--- src/rtl/msb_serializer_if.sv ---
// Word-in / bit-out bus for the MSB-first serializer.
// The master side is the upstream word source together with the serial consumer.
interface msb_serializer_if #(
    parameter int unsigned W = 8
);
    logic         in_valid;
    logic         in_ready;
    logic [W-1:0] in_data;
    logic         abort;
    logic         out_valid;
    logic         out_bit;
    logic         out_first;
    logic         out_last;
    logic         busy;

    modport master (
        output in_valid,
        output in_data,
        output abort,
        input  in_ready,
        input  out_valid,
        input  out_bit,
        input  out_first,
        input  out_last,
        input  busy
    );

    modport slave (
        input  in_valid,
        input  in_data,
        input  abort,
        output in_ready,
        output out_valid,
        output out_bit,
        output out_first,
        output out_last,
        output busy
    );
endinterface

--- src/rtl/msb_serializer.sv ---
// Parallel-to-serial converter: W-bit words in, one bit per clock out, MSB first.
// A one-word holding buffer lets back-to-back words stream with no idle bit slots.
module msb_serializer #(
    parameter int unsigned W = 8
) (
    input  logic              clk,
    input  logic              reset,
    msb_serializer_if.slave   bus
);
    localparam int unsigned   CW       = (W > 2) ? $clog2(W) : 1;
    localparam logic [CW-1:0] CNT_LAST = CW'(W - 1);

    typedef enum logic {
        IDLE  = 1'b0,
        SHIFT = 1'b1
    } state_t;

    state_t        r_state;
    state_t        w_state_nxt;
    logic [W-1:0]  r_sh;
    logic [W-1:0]  w_sh_nxt;
    logic [CW-1:0] r_cnt;
    logic [CW-1:0] w_cnt_nxt;
    logic [W-1:0]  r_hold;
    logic [W-1:0]  w_hold_nxt;
    logic          r_hold_valid;
    logic          w_hold_valid_nxt;

    logic          w_sh_valid;
    logic          w_accept;
    logic          w_load_slot;

    assign w_sh_valid  = (r_state == SHIFT);
    assign w_accept    = bus.in_valid && bus.in_ready;
    assign w_load_slot = !w_sh_valid || (r_cnt == CNT_LAST);

    // Serial outputs come straight from state registers, so reset clears them at once.
    assign bus.in_ready  = !r_hold_valid && !bus.abort;
    assign bus.out_valid = w_sh_valid;
    assign bus.out_bit   = w_sh_valid && r_sh[W-1];
    assign bus.out_first = w_sh_valid && (r_cnt == '0);
    assign bus.out_last  = w_sh_valid && (r_cnt == CNT_LAST);
    assign bus.busy      = w_sh_valid || r_hold_valid;

    always_ff @(posedge clk or negedge reset) begin
        if (!reset) begin
            r_state      <= IDLE;
            r_sh         <= '0;
            r_cnt        <= '0;
            r_hold       <= '0;
            r_hold_valid <= 1'b0;
        end else begin
            r_state      <= w_state_nxt;
            r_sh         <= w_sh_nxt;
            r_cnt        <= w_cnt_nxt;
            r_hold       <= w_hold_nxt;
            r_hold_valid <= w_hold_valid_nxt;
        end
    end

    // Next state: abort flushes; a load slot takes the held word first, else bypasses input.
    always_comb begin
        w_state_nxt      = r_state;
        w_sh_nxt         = r_sh;
        w_cnt_nxt        = r_cnt;
        w_hold_nxt       = r_hold;
        w_hold_valid_nxt = r_hold_valid;

        if (bus.abort) begin
            w_state_nxt      = IDLE;
            w_hold_valid_nxt = 1'b0;
            w_cnt_nxt        = '0;
        end else if (w_load_slot) begin
            if (r_hold_valid) begin
                w_sh_nxt         = r_hold;
                w_hold_valid_nxt = 1'b0;
                w_cnt_nxt        = '0;
                w_state_nxt      = SHIFT;
            end else if (w_accept) begin
                w_sh_nxt    = bus.in_data;
                w_cnt_nxt   = '0;
                w_state_nxt = SHIFT;
            end else begin
                w_state_nxt = IDLE;
            end
        end else begin
            w_sh_nxt  = {r_sh[W-2:0], 1'b0};
            w_cnt_nxt = r_cnt + CW'(1);
            if (w_accept) begin
                w_hold_nxt       = bus.in_data;
                w_hold_valid_nxt = 1'b1;
            end
        end
    end
endmodule

--- src/flat_wrapper.sv ---
// flat-port wrapper written by rule: the top's interface ports become plain ports
module msb_serializer_flat 
#(
    parameter int unsigned W = 8
)
  (clk, reset, bus_in_valid, bus_in_data, bus_abort, bus_in_ready, bus_out_valid, bus_out_bit, bus_out_first, bus_out_last, bus_busy);
  msb_serializer_if #(.W(W)) bus_i ();
  input  logic clk;
  input  logic reset;
  input wire logic [$bits(bus_i.in_valid)-1:0] bus_in_valid;
  input wire logic [$bits(bus_i.in_data)-1:0] bus_in_data;
  input wire logic [$bits(bus_i.abort)-1:0] bus_abort;
  output wire logic [$bits(bus_i.in_ready)-1:0] bus_in_ready;
  output wire logic [$bits(bus_i.out_valid)-1:0] bus_out_valid;
  output wire logic [$bits(bus_i.out_bit)-1:0] bus_out_bit;
  output wire logic [$bits(bus_i.out_first)-1:0] bus_out_first;
  output wire logic [$bits(bus_i.out_last)-1:0] bus_out_last;
  output wire logic [$bits(bus_i.busy)-1:0] bus_busy;
  assign bus_i.in_valid = bus_in_valid;
  assign bus_i.in_data = bus_in_data;
  assign bus_i.abort = bus_abort;
  assign bus_in_ready = bus_i.in_ready;
  assign bus_out_valid = bus_i.out_valid;
  assign bus_out_bit = bus_i.out_bit;
  assign bus_out_first = bus_i.out_first;
  assign bus_out_last = bus_i.out_last;
  assign bus_busy = bus_i.busy;
  msb_serializer #(.W(W)) u_core (.clk(clk), .reset(reset), .bus(bus_i));
endmodule
--- config.mk ---
export PLATFORM = asap7
export DESIGN_NAME = msb_serializer_flat
export DESIGN_NICKNAME = d
export VERILOG_FILES = /design/src/rtl/msb_serializer_if.sv /design/src/rtl/msb_serializer.sv /design/src/flat_wrapper.sv
export SDC_FILE = /design/constraint.sdc
export NUM_CORES = 1
export LEC_CHECK = 0
export ABC_AREA = 1
export BUFFER_PORTS_ARGS = -buffer_cell BUFx4_ASAP7_75t_R
export CAP_MARGIN = 20
export CORE_MARGIN = 1
export CORE_UTILIZATION = 62
export CORNER = TC
export DETAILED_ROUTE_END_ITERATION = 10
export GPL_TIMING_DRIVEN = 1
export PLACE_DENSITY = 0.83
export SYNTH_ARGS = -nofsm -noshare
export SYNTH_HDL_FRONTEND = slang
export SYNTH_SLANG_ARGS = --single-unit
--- constraint.sdc ---
# times in ps, capacitances in fF
create_clock -name clk -period 405 [get_ports clk]
set_input_delay 81 -clock clk [delete_from_list [all_inputs] [get_ports clk]]
set_output_delay 81 -clock clk [all_outputs]
set_load 2 [all_outputs]
==> key figures, run 1 <==
Floorplan
  • DIE WIDTH: 7.65 um
  • Total Die Area: 58.5 um2
  • Effective utilization at floorplan: 65.3%
  • Vertical extent of the die: 7.65 um
  • Std-Cell Rows: 20
  • Total I/O pin count: 18
  • Placeable core region: 30.3 um2

Logic synthesis
  • Post-synth top area share: 40.2%
  • Synthesized flop and latch total: 21
  • Post-synthesis sequential area ratio: 40.2%
  • Number of different library cells in the post-synthesis netlist: 21
  • Synth Cell Area: 19.8 um2
  • Cell type with the largest total area after synthesis: DFFASRHQNx1
  • Number of warnings issued by yosys: 1
  • Syn Inst Count: 144
  • Mean instance size in the synthesized netlist: 0.138 um2
  • Leading post-synthesis cells by cell area: DFFASRHQNx1 (40%), NOR2x1 (15%), OAI21x1 (7.7%), NAND2x1 (7.5%), AOI211x1 (6.2%)

CTS
  • Hold buffers post-CTS: 0
  • Clock Path Buffers: 2
  • Number of buffers inserted during clock tree synthesis: 3
  • Clock slew at reported path FFs: 36 ps
  • Buffer cell driving the clock tree root: BUFx2
  • CTS HTree Levels: 1
  • Gates resized, CTS repair: 0
  • Clock latency on the worst-skew pair: 48 ps
  • TritonCTS sink count: 21
  • Number of buffers inserted to repair setup after CTS: 0
  • TritonCTS clock tree: built

Timing
  • Transition time at the pin with the least slew margin: 103 ps
  • Share of the clock period used by the worst path after layout: 81.6%
  • Normalized max-slew margin: 67.9%
  • Unrepaired setup endpoints after global routing: no
  • Setup tns final: 0 ps
  • Final Hold Violating Endpoints: 0
  • Final setup fails: 0
  • Final period demand of the worst path: 331 ps
  • Max Clk Rate: 3030 MHz
  • Final Max Tran Viols: 0
  • Clock Skews: 4.30 ps

Placement
  • Count of buffers from port buffering: 17
  • Post-detailed-placement half-perimeter wirelength: 243 um
  • Placer's final routability congestion estimate: 0.482
  • Cell count after placement: 218

Setup path
  • Crit end category: primary output
  • Start-to-end type of the worst setup path: reg2out
  • Maximum fanout along the worst path: 10
  • Worst EP required: 324 ps
  • Critical path arrival: 250 ps
  • Setup crit start kind: flip-flop

Pwr
  • Worst IR drop on VDD: 3.85 mV
  • Post-layout power: 0.163 mW
  • Power density of the placed cells: 6920 nW/um2
  • Static Leak: 14.8 nW

Route
  • Via count of the routed design: 1253
  • # DRC: 0
  • Initial DRC count: 20
  • Count of antenna-violating nets left after detailed routing: 0
  • Drt pass-1 iters: 2
  • Via density: 5.64
  • Routed WL: 300 um
  • Post-DR wirelength/cell: 1.35 um

Cells and area
  • Area grow syn2layout: 19.4%
  • Fraction of final layout cells sized beyond drive strength 1: 21.4%
  • Nets@finish: 195
  • Ant diodes: 0
  • Most common library cell in the layout ignoring fill and taps: NOR2x1
  • Top library cells by usage in the layout, fill and taps aside: NOR2x1 (33), DFFASRHQNx1 (21), TIEHIx1 (21)
  • Final Instance Count excl. Fillers: 222
  • Utilization after layout: 77.9%

Global routing
  • Via count of the first global-routing pass: 1229
  • First-pass GRT wire length: 531 um
  • GR Util All Layers: 7.00%
  • Maximum number of pins on one net before global-route repair: 22
  • Sum of overflow across all layers after global routing: 0

Hold path
  • Class of the tightest hold or removal check: in2async

Flow run
  • Count of max-cap constraint violations: 0

Outcome
  • Result of the run: completed
kinds of logic after synthesis:
kind of cell,count (synthesis),synth area share [%]
other cells,1,0.221
flops,21,40.2
buf+inv,20,6.70
simple gates,69,31.7
compound gates,33,21.1
cell usage after synthesis, drive strengths merged:
library cell,n
NOR2,35
DFFASRHQN,21
NAND2,18
INV,14
OAI21,13
AOI21,10
AND2,8
AOI211,7
BUF,6
AND3,4
AO21,2
OR3,2
NOR3,1
OA21,1
OR2,1
TIEHI,1
stage by stage:
stage / setup slack (ps) / hold WS (ps) / cell area, um2
2_1_floorplan: 143 / 56.9 / 20.7
3_3_place_gp: 114 / 58.6 / 23.2
3_5_place_dp: 109 / 59.2 / 23.2
4_1_cts: 73.8 / 33.1 / 23.6
5_1_grt: 64.1 / 30.7 / 23.6
6_report: 74.5 / 33.2 / 23.6
flip-flops by register name, indices dropped and copies added (netlist names):
| name | cells |
|---|---|
| u_core.r_sh | 8 |
| u_core.r_hold | 8 |
| u_core.bus.out_valid | 1 |
| u_core.r_hold_valid | 1 |
| u_core.r_cnt | 3 |
final cells by class:
| type | count | area (um2) |
|---|---|---|
| multi-input combinational | 102 | 10.5 |
| sequential | 21 | 7.96 |
| fill | 166 | 6.69 |
| timing repair buffer | 20 | 2.00 |
| tap | 40 | 1.17 |
| tie | 21 | 0.919 |
| inverter | 14 | 0.700 |
| clock buffer | 4 | 0.423 |
report_power, final:
group          total (mW)  switching, mW  internal, mW
sequential         0.0776         0.0116        0.0660
clock              0.0368         0.0188        0.0180
combinational      0.0490         0.0282        0.0208
total               0.163         0.0586         0.105
layer usage:
| layer | track usage, % | up-vias | wire [um] |
|---|---|---|---|
| M2 | 15.9 | 670 | 115 |
| M3 | 13.8 | 60 | 151 |
| M6 | 0 | 0 | 0 |
| M1 | - | 512 | - |
| M4 | 1.91 | 11 | 22 |
| M5 | 2.74 | 0 | 11 |
| M7 | 0 | - | 0 |
final timing paths:
path	startpoint	end	slack (ps)	cells after the start
worst max-delay path	u_core.r_cnt[0]	bus_out_last	74	4
worst min register to register	u_core.r_hold[4]	u_core.r_hold[4]	56	1
max in group asynchronous	reset	u_core.r_hold[2]	352	1
worst max register to register	u_core.r_cnt[2]	u_core.r_hold[7]	106	5
worst min-delay path	reset	u_core.r_sh[7]	33	1
min in group clk	bus_in_data[5]	u_core.r_hold[5]	52	3
worst max-delay path, cell delays in order, from the launching register on:
cell and delay [ps]:
DFFASRHQNx1 86, NOR2x1 26, BUFx3 34, AND3x1 29
BUFx4 26
(Power assumes the default switching activity.)
==> inputs of run 2 (changes only) <==
Settings changed: CORE_UTILIZATION 62 to 58, PLACE_DENSITY 0.83 to 0.79.
Clock period 405 ps to 340 ps, I/O delays scaled along.
==> run 2 against run 1 <==
Effect of this change: global-route usage fell by 0.12 points; sequential power is 18% higher; non-clock buffer count stayed put; worst setup slack worse by 49 ps; total power grew 13%; via count decreased by 1.1%; register-to-register slack lost 60 ps; worst hold slack worse by 11 ps; cell count increased by 0.90%; design area is 0.31% lower; largest power group unchanged; routed wire length shrank 1.7%; first-iteration DRC count up 25%.
==> key figures, run 2 (same netlist as run 1, synthesis figures left out) <==
Placement
  • Post-detailed-placement half-perimeter wirelength: 234 um
  • Count of buffers from port buffering: 17
  • Placer's final routability congestion estimate: 0.485
  • Post-Place Setup Slack: 47.4 ps

Global routing
  • GR Util All Layers: 6.88%
  • Maximum number of pins on one net before global-route repair: 22
  • First-pass GRT wire length: 543 um
  • Sum of overflow across all layers after global routing: 0
  • Via count of the first global-routing pass: 1281

Route
  • Routed WL: 295 um
  • Total M3 wirelength after detailed routing: 143 um
  • Via density: 5.53
  • Routed wire length on M4: 24 um
  • Via count of the routed design: 1239
  • # DRC: 0
  • Count of antenna-violating nets left after detailed routing: 0
  • Initial DRC count: 25
  • Drt pass-1 iters: 2
  • Post-DR wirelength/cell: 1.32 um
  • M2 wire length: 115 um

Pwr
  • Design internal power: 0.115 mW
  • Power density of the placed cells: 7820 nW/um2
  • Register share of total power: 49.8%
  • Clock network fraction of total power: 18.3%
  • Static Leak: 14.5 nW
  • Switch share: 37.3%
  • Switching pwr: 0.0687 mW
  • Worst IR drop on VDD: 4.63 mV
  • Fraction of power consumed by combinational cells: 32.0%

Cells and area
  • Area used by multi-input combinational logic: 10.5 um2
  • Top library cells by usage in the layout, fill and taps aside: NOR2x1 (33), DFFASRHQNx1 (21), TIEHIx1 (21)
  • Area grow syn2layout: 19.0%
  • Register cell area after layout: 7.96 um2
  • Utilization after layout: 71.9%
  • Ant diodes: 0
  • Fraction of final layout cells sized beyond drive strength 1: 21.4%
  • Filler instances: 191
  • Registers with the most flip-flops: u_core.r_hold: 8 flops, u_core.r_sh: 8 flops, u_core.r_cnt: 3 flops
  • Most common library cell in the layout ignoring fill and taps: NOR2x1
  • Nets@finish: 195

Timing
  • Final period demand of the worst path: 315 ps
  • Unrepaired setup endpoints after global routing: no
  • Final Max Tran Viols: 0
  • Share of the clock period used by the worst path after layout: 92.5%
  • Max Clk Rate: 3180 MHz
  • Normalized max-slew margin: 67.9%
  • Transition time at the pin with the least slew margin: 103 ps
  • Final setup fails: 0
  • Worst hold slack: 22.1 ps
  • Setup tns final: 0 ps
  • Clock Skews: 3.43 ps
  • Min setup slack post-route: 25.4 ps
  • Final Hold Violating Endpoints: 0

CTS
  • CTS HTree Levels: 1
  • Number of buffers inserted during clock tree synthesis: 3
  • TritonCTS clock tree: built
  • Number of buffers inserted to repair setup after CTS: 0
  • Buffer cell driving the clock tree root: BUFx2
  • Gates resized, CTS repair: 0
  • Clock latency on the worst-skew pair: 46 ps
  • Clock slew at reported path FFs: 35 ps
  • Clock Path Buffers: 2
  • TritonCTS sink count: 21
  • Hold buffers post-CTS: 0

Setup path
  • Setup slack of the worst register-to-register path: 46 ps
  • Critical path arrival: 247 ps
  • Crit end category: primary output
  • Start-to-end type of the worst setup path: reg2out
  • Maximum fanout along the worst path: 10
  • Setup crit start kind: flip-flop
  • Worst EP required: 272 ps
  • Startpoint of the most critical register-to-register path: u_core.r_cnt[2]
  • Worst-case reg-to-reg path depth: 5
  • Endpoint of the worst register-to-register path: u_core.r_hold[7]

Floorplan
  • Total Die Area: 61.5 um2
  • Vertical extent of the die: 7.84 um
  • Std-Cell Rows: 21
  • Placeable core region: 32.8 um2
  • DIE WIDTH: 7.84 um
  • Total I/O pin count: 18
  • Effective utilization at floorplan: 60.4%

Outcome
  • Result of the run: completed

Hold path
  • Class of the tightest hold or removal check: in2async

Flow run
  • Count of max-cap constraint violations: 0
run 2: how the worst max path moves through the flow:
stage	cells after the start	endpoint	start
floorplan	6	u_core.r_hold[5]	u_core.r_cnt[2]
global placement	5	u_core.r_hold[7]	u_core.r_cnt[2]
detailed placement	5	u_core.r_hold[2]	u_core.r_cnt[2]
CTS	4	bus_out_last	u_core.r_cnt[0]
global route	4	bus_out_last	u_core.r_cnt[0]
finish	4	bus_out_last	u_core.r_cnt[0]
run 2: through the flow:
step,std cells,total power [mW],area (um2)
floorplan,164,0.140,20.7
CTS,224,0.186,23.6
global placement,220,0.152,23.3
global route,224,0.192,23.6
detailed placement,220,0.153,23.3
finish,224,0.184,23.6
run 2: cell type report:
| cell class | count | share of cell area, % |
|---|---|---|
| Clock buffer | 4 | 1.24 |
| Inverter | 14 | 2.97 |
| Multi-Input combinational cell | 102 | 44.4 |
| Sequential cell | 21 | 33.8 |
| Tap cell | 42 | 5.20 |
| Tie cell | 21 | 3.90 |
| Timing Repair Buffer | 20 | 8.48 |
run 2: critical path, stage by stage (launching register included):
cell	delay, ps
DFFASRHQNx1	86
NOR2x1	26
BUFx3	34
AND3x1	28
BUFx4	25
run 2: routing by layer:
metal	vias to the layer above	track usage (%)	share of wire (%)
M7	-	0	0
M3	53	13.6	48
M1	512	-	-
M6	0	0	0
M2	662	16.3	39
M4	12	2.08	8.1
M5	0	1.95	3.7
run 2: power by group through the flow:
stage               registers, mW  logic, mW  clock network [mW]
floorplan                  0.0921     0.0474                   0
global placement           0.0937     0.0581                   0
detailed placement         0.0940     0.0588                   0
CTS                        0.0918     0.0591              0.0349
global route               0.0927     0.0628              0.0361
finish                     0.0917     0.0589              0.0336
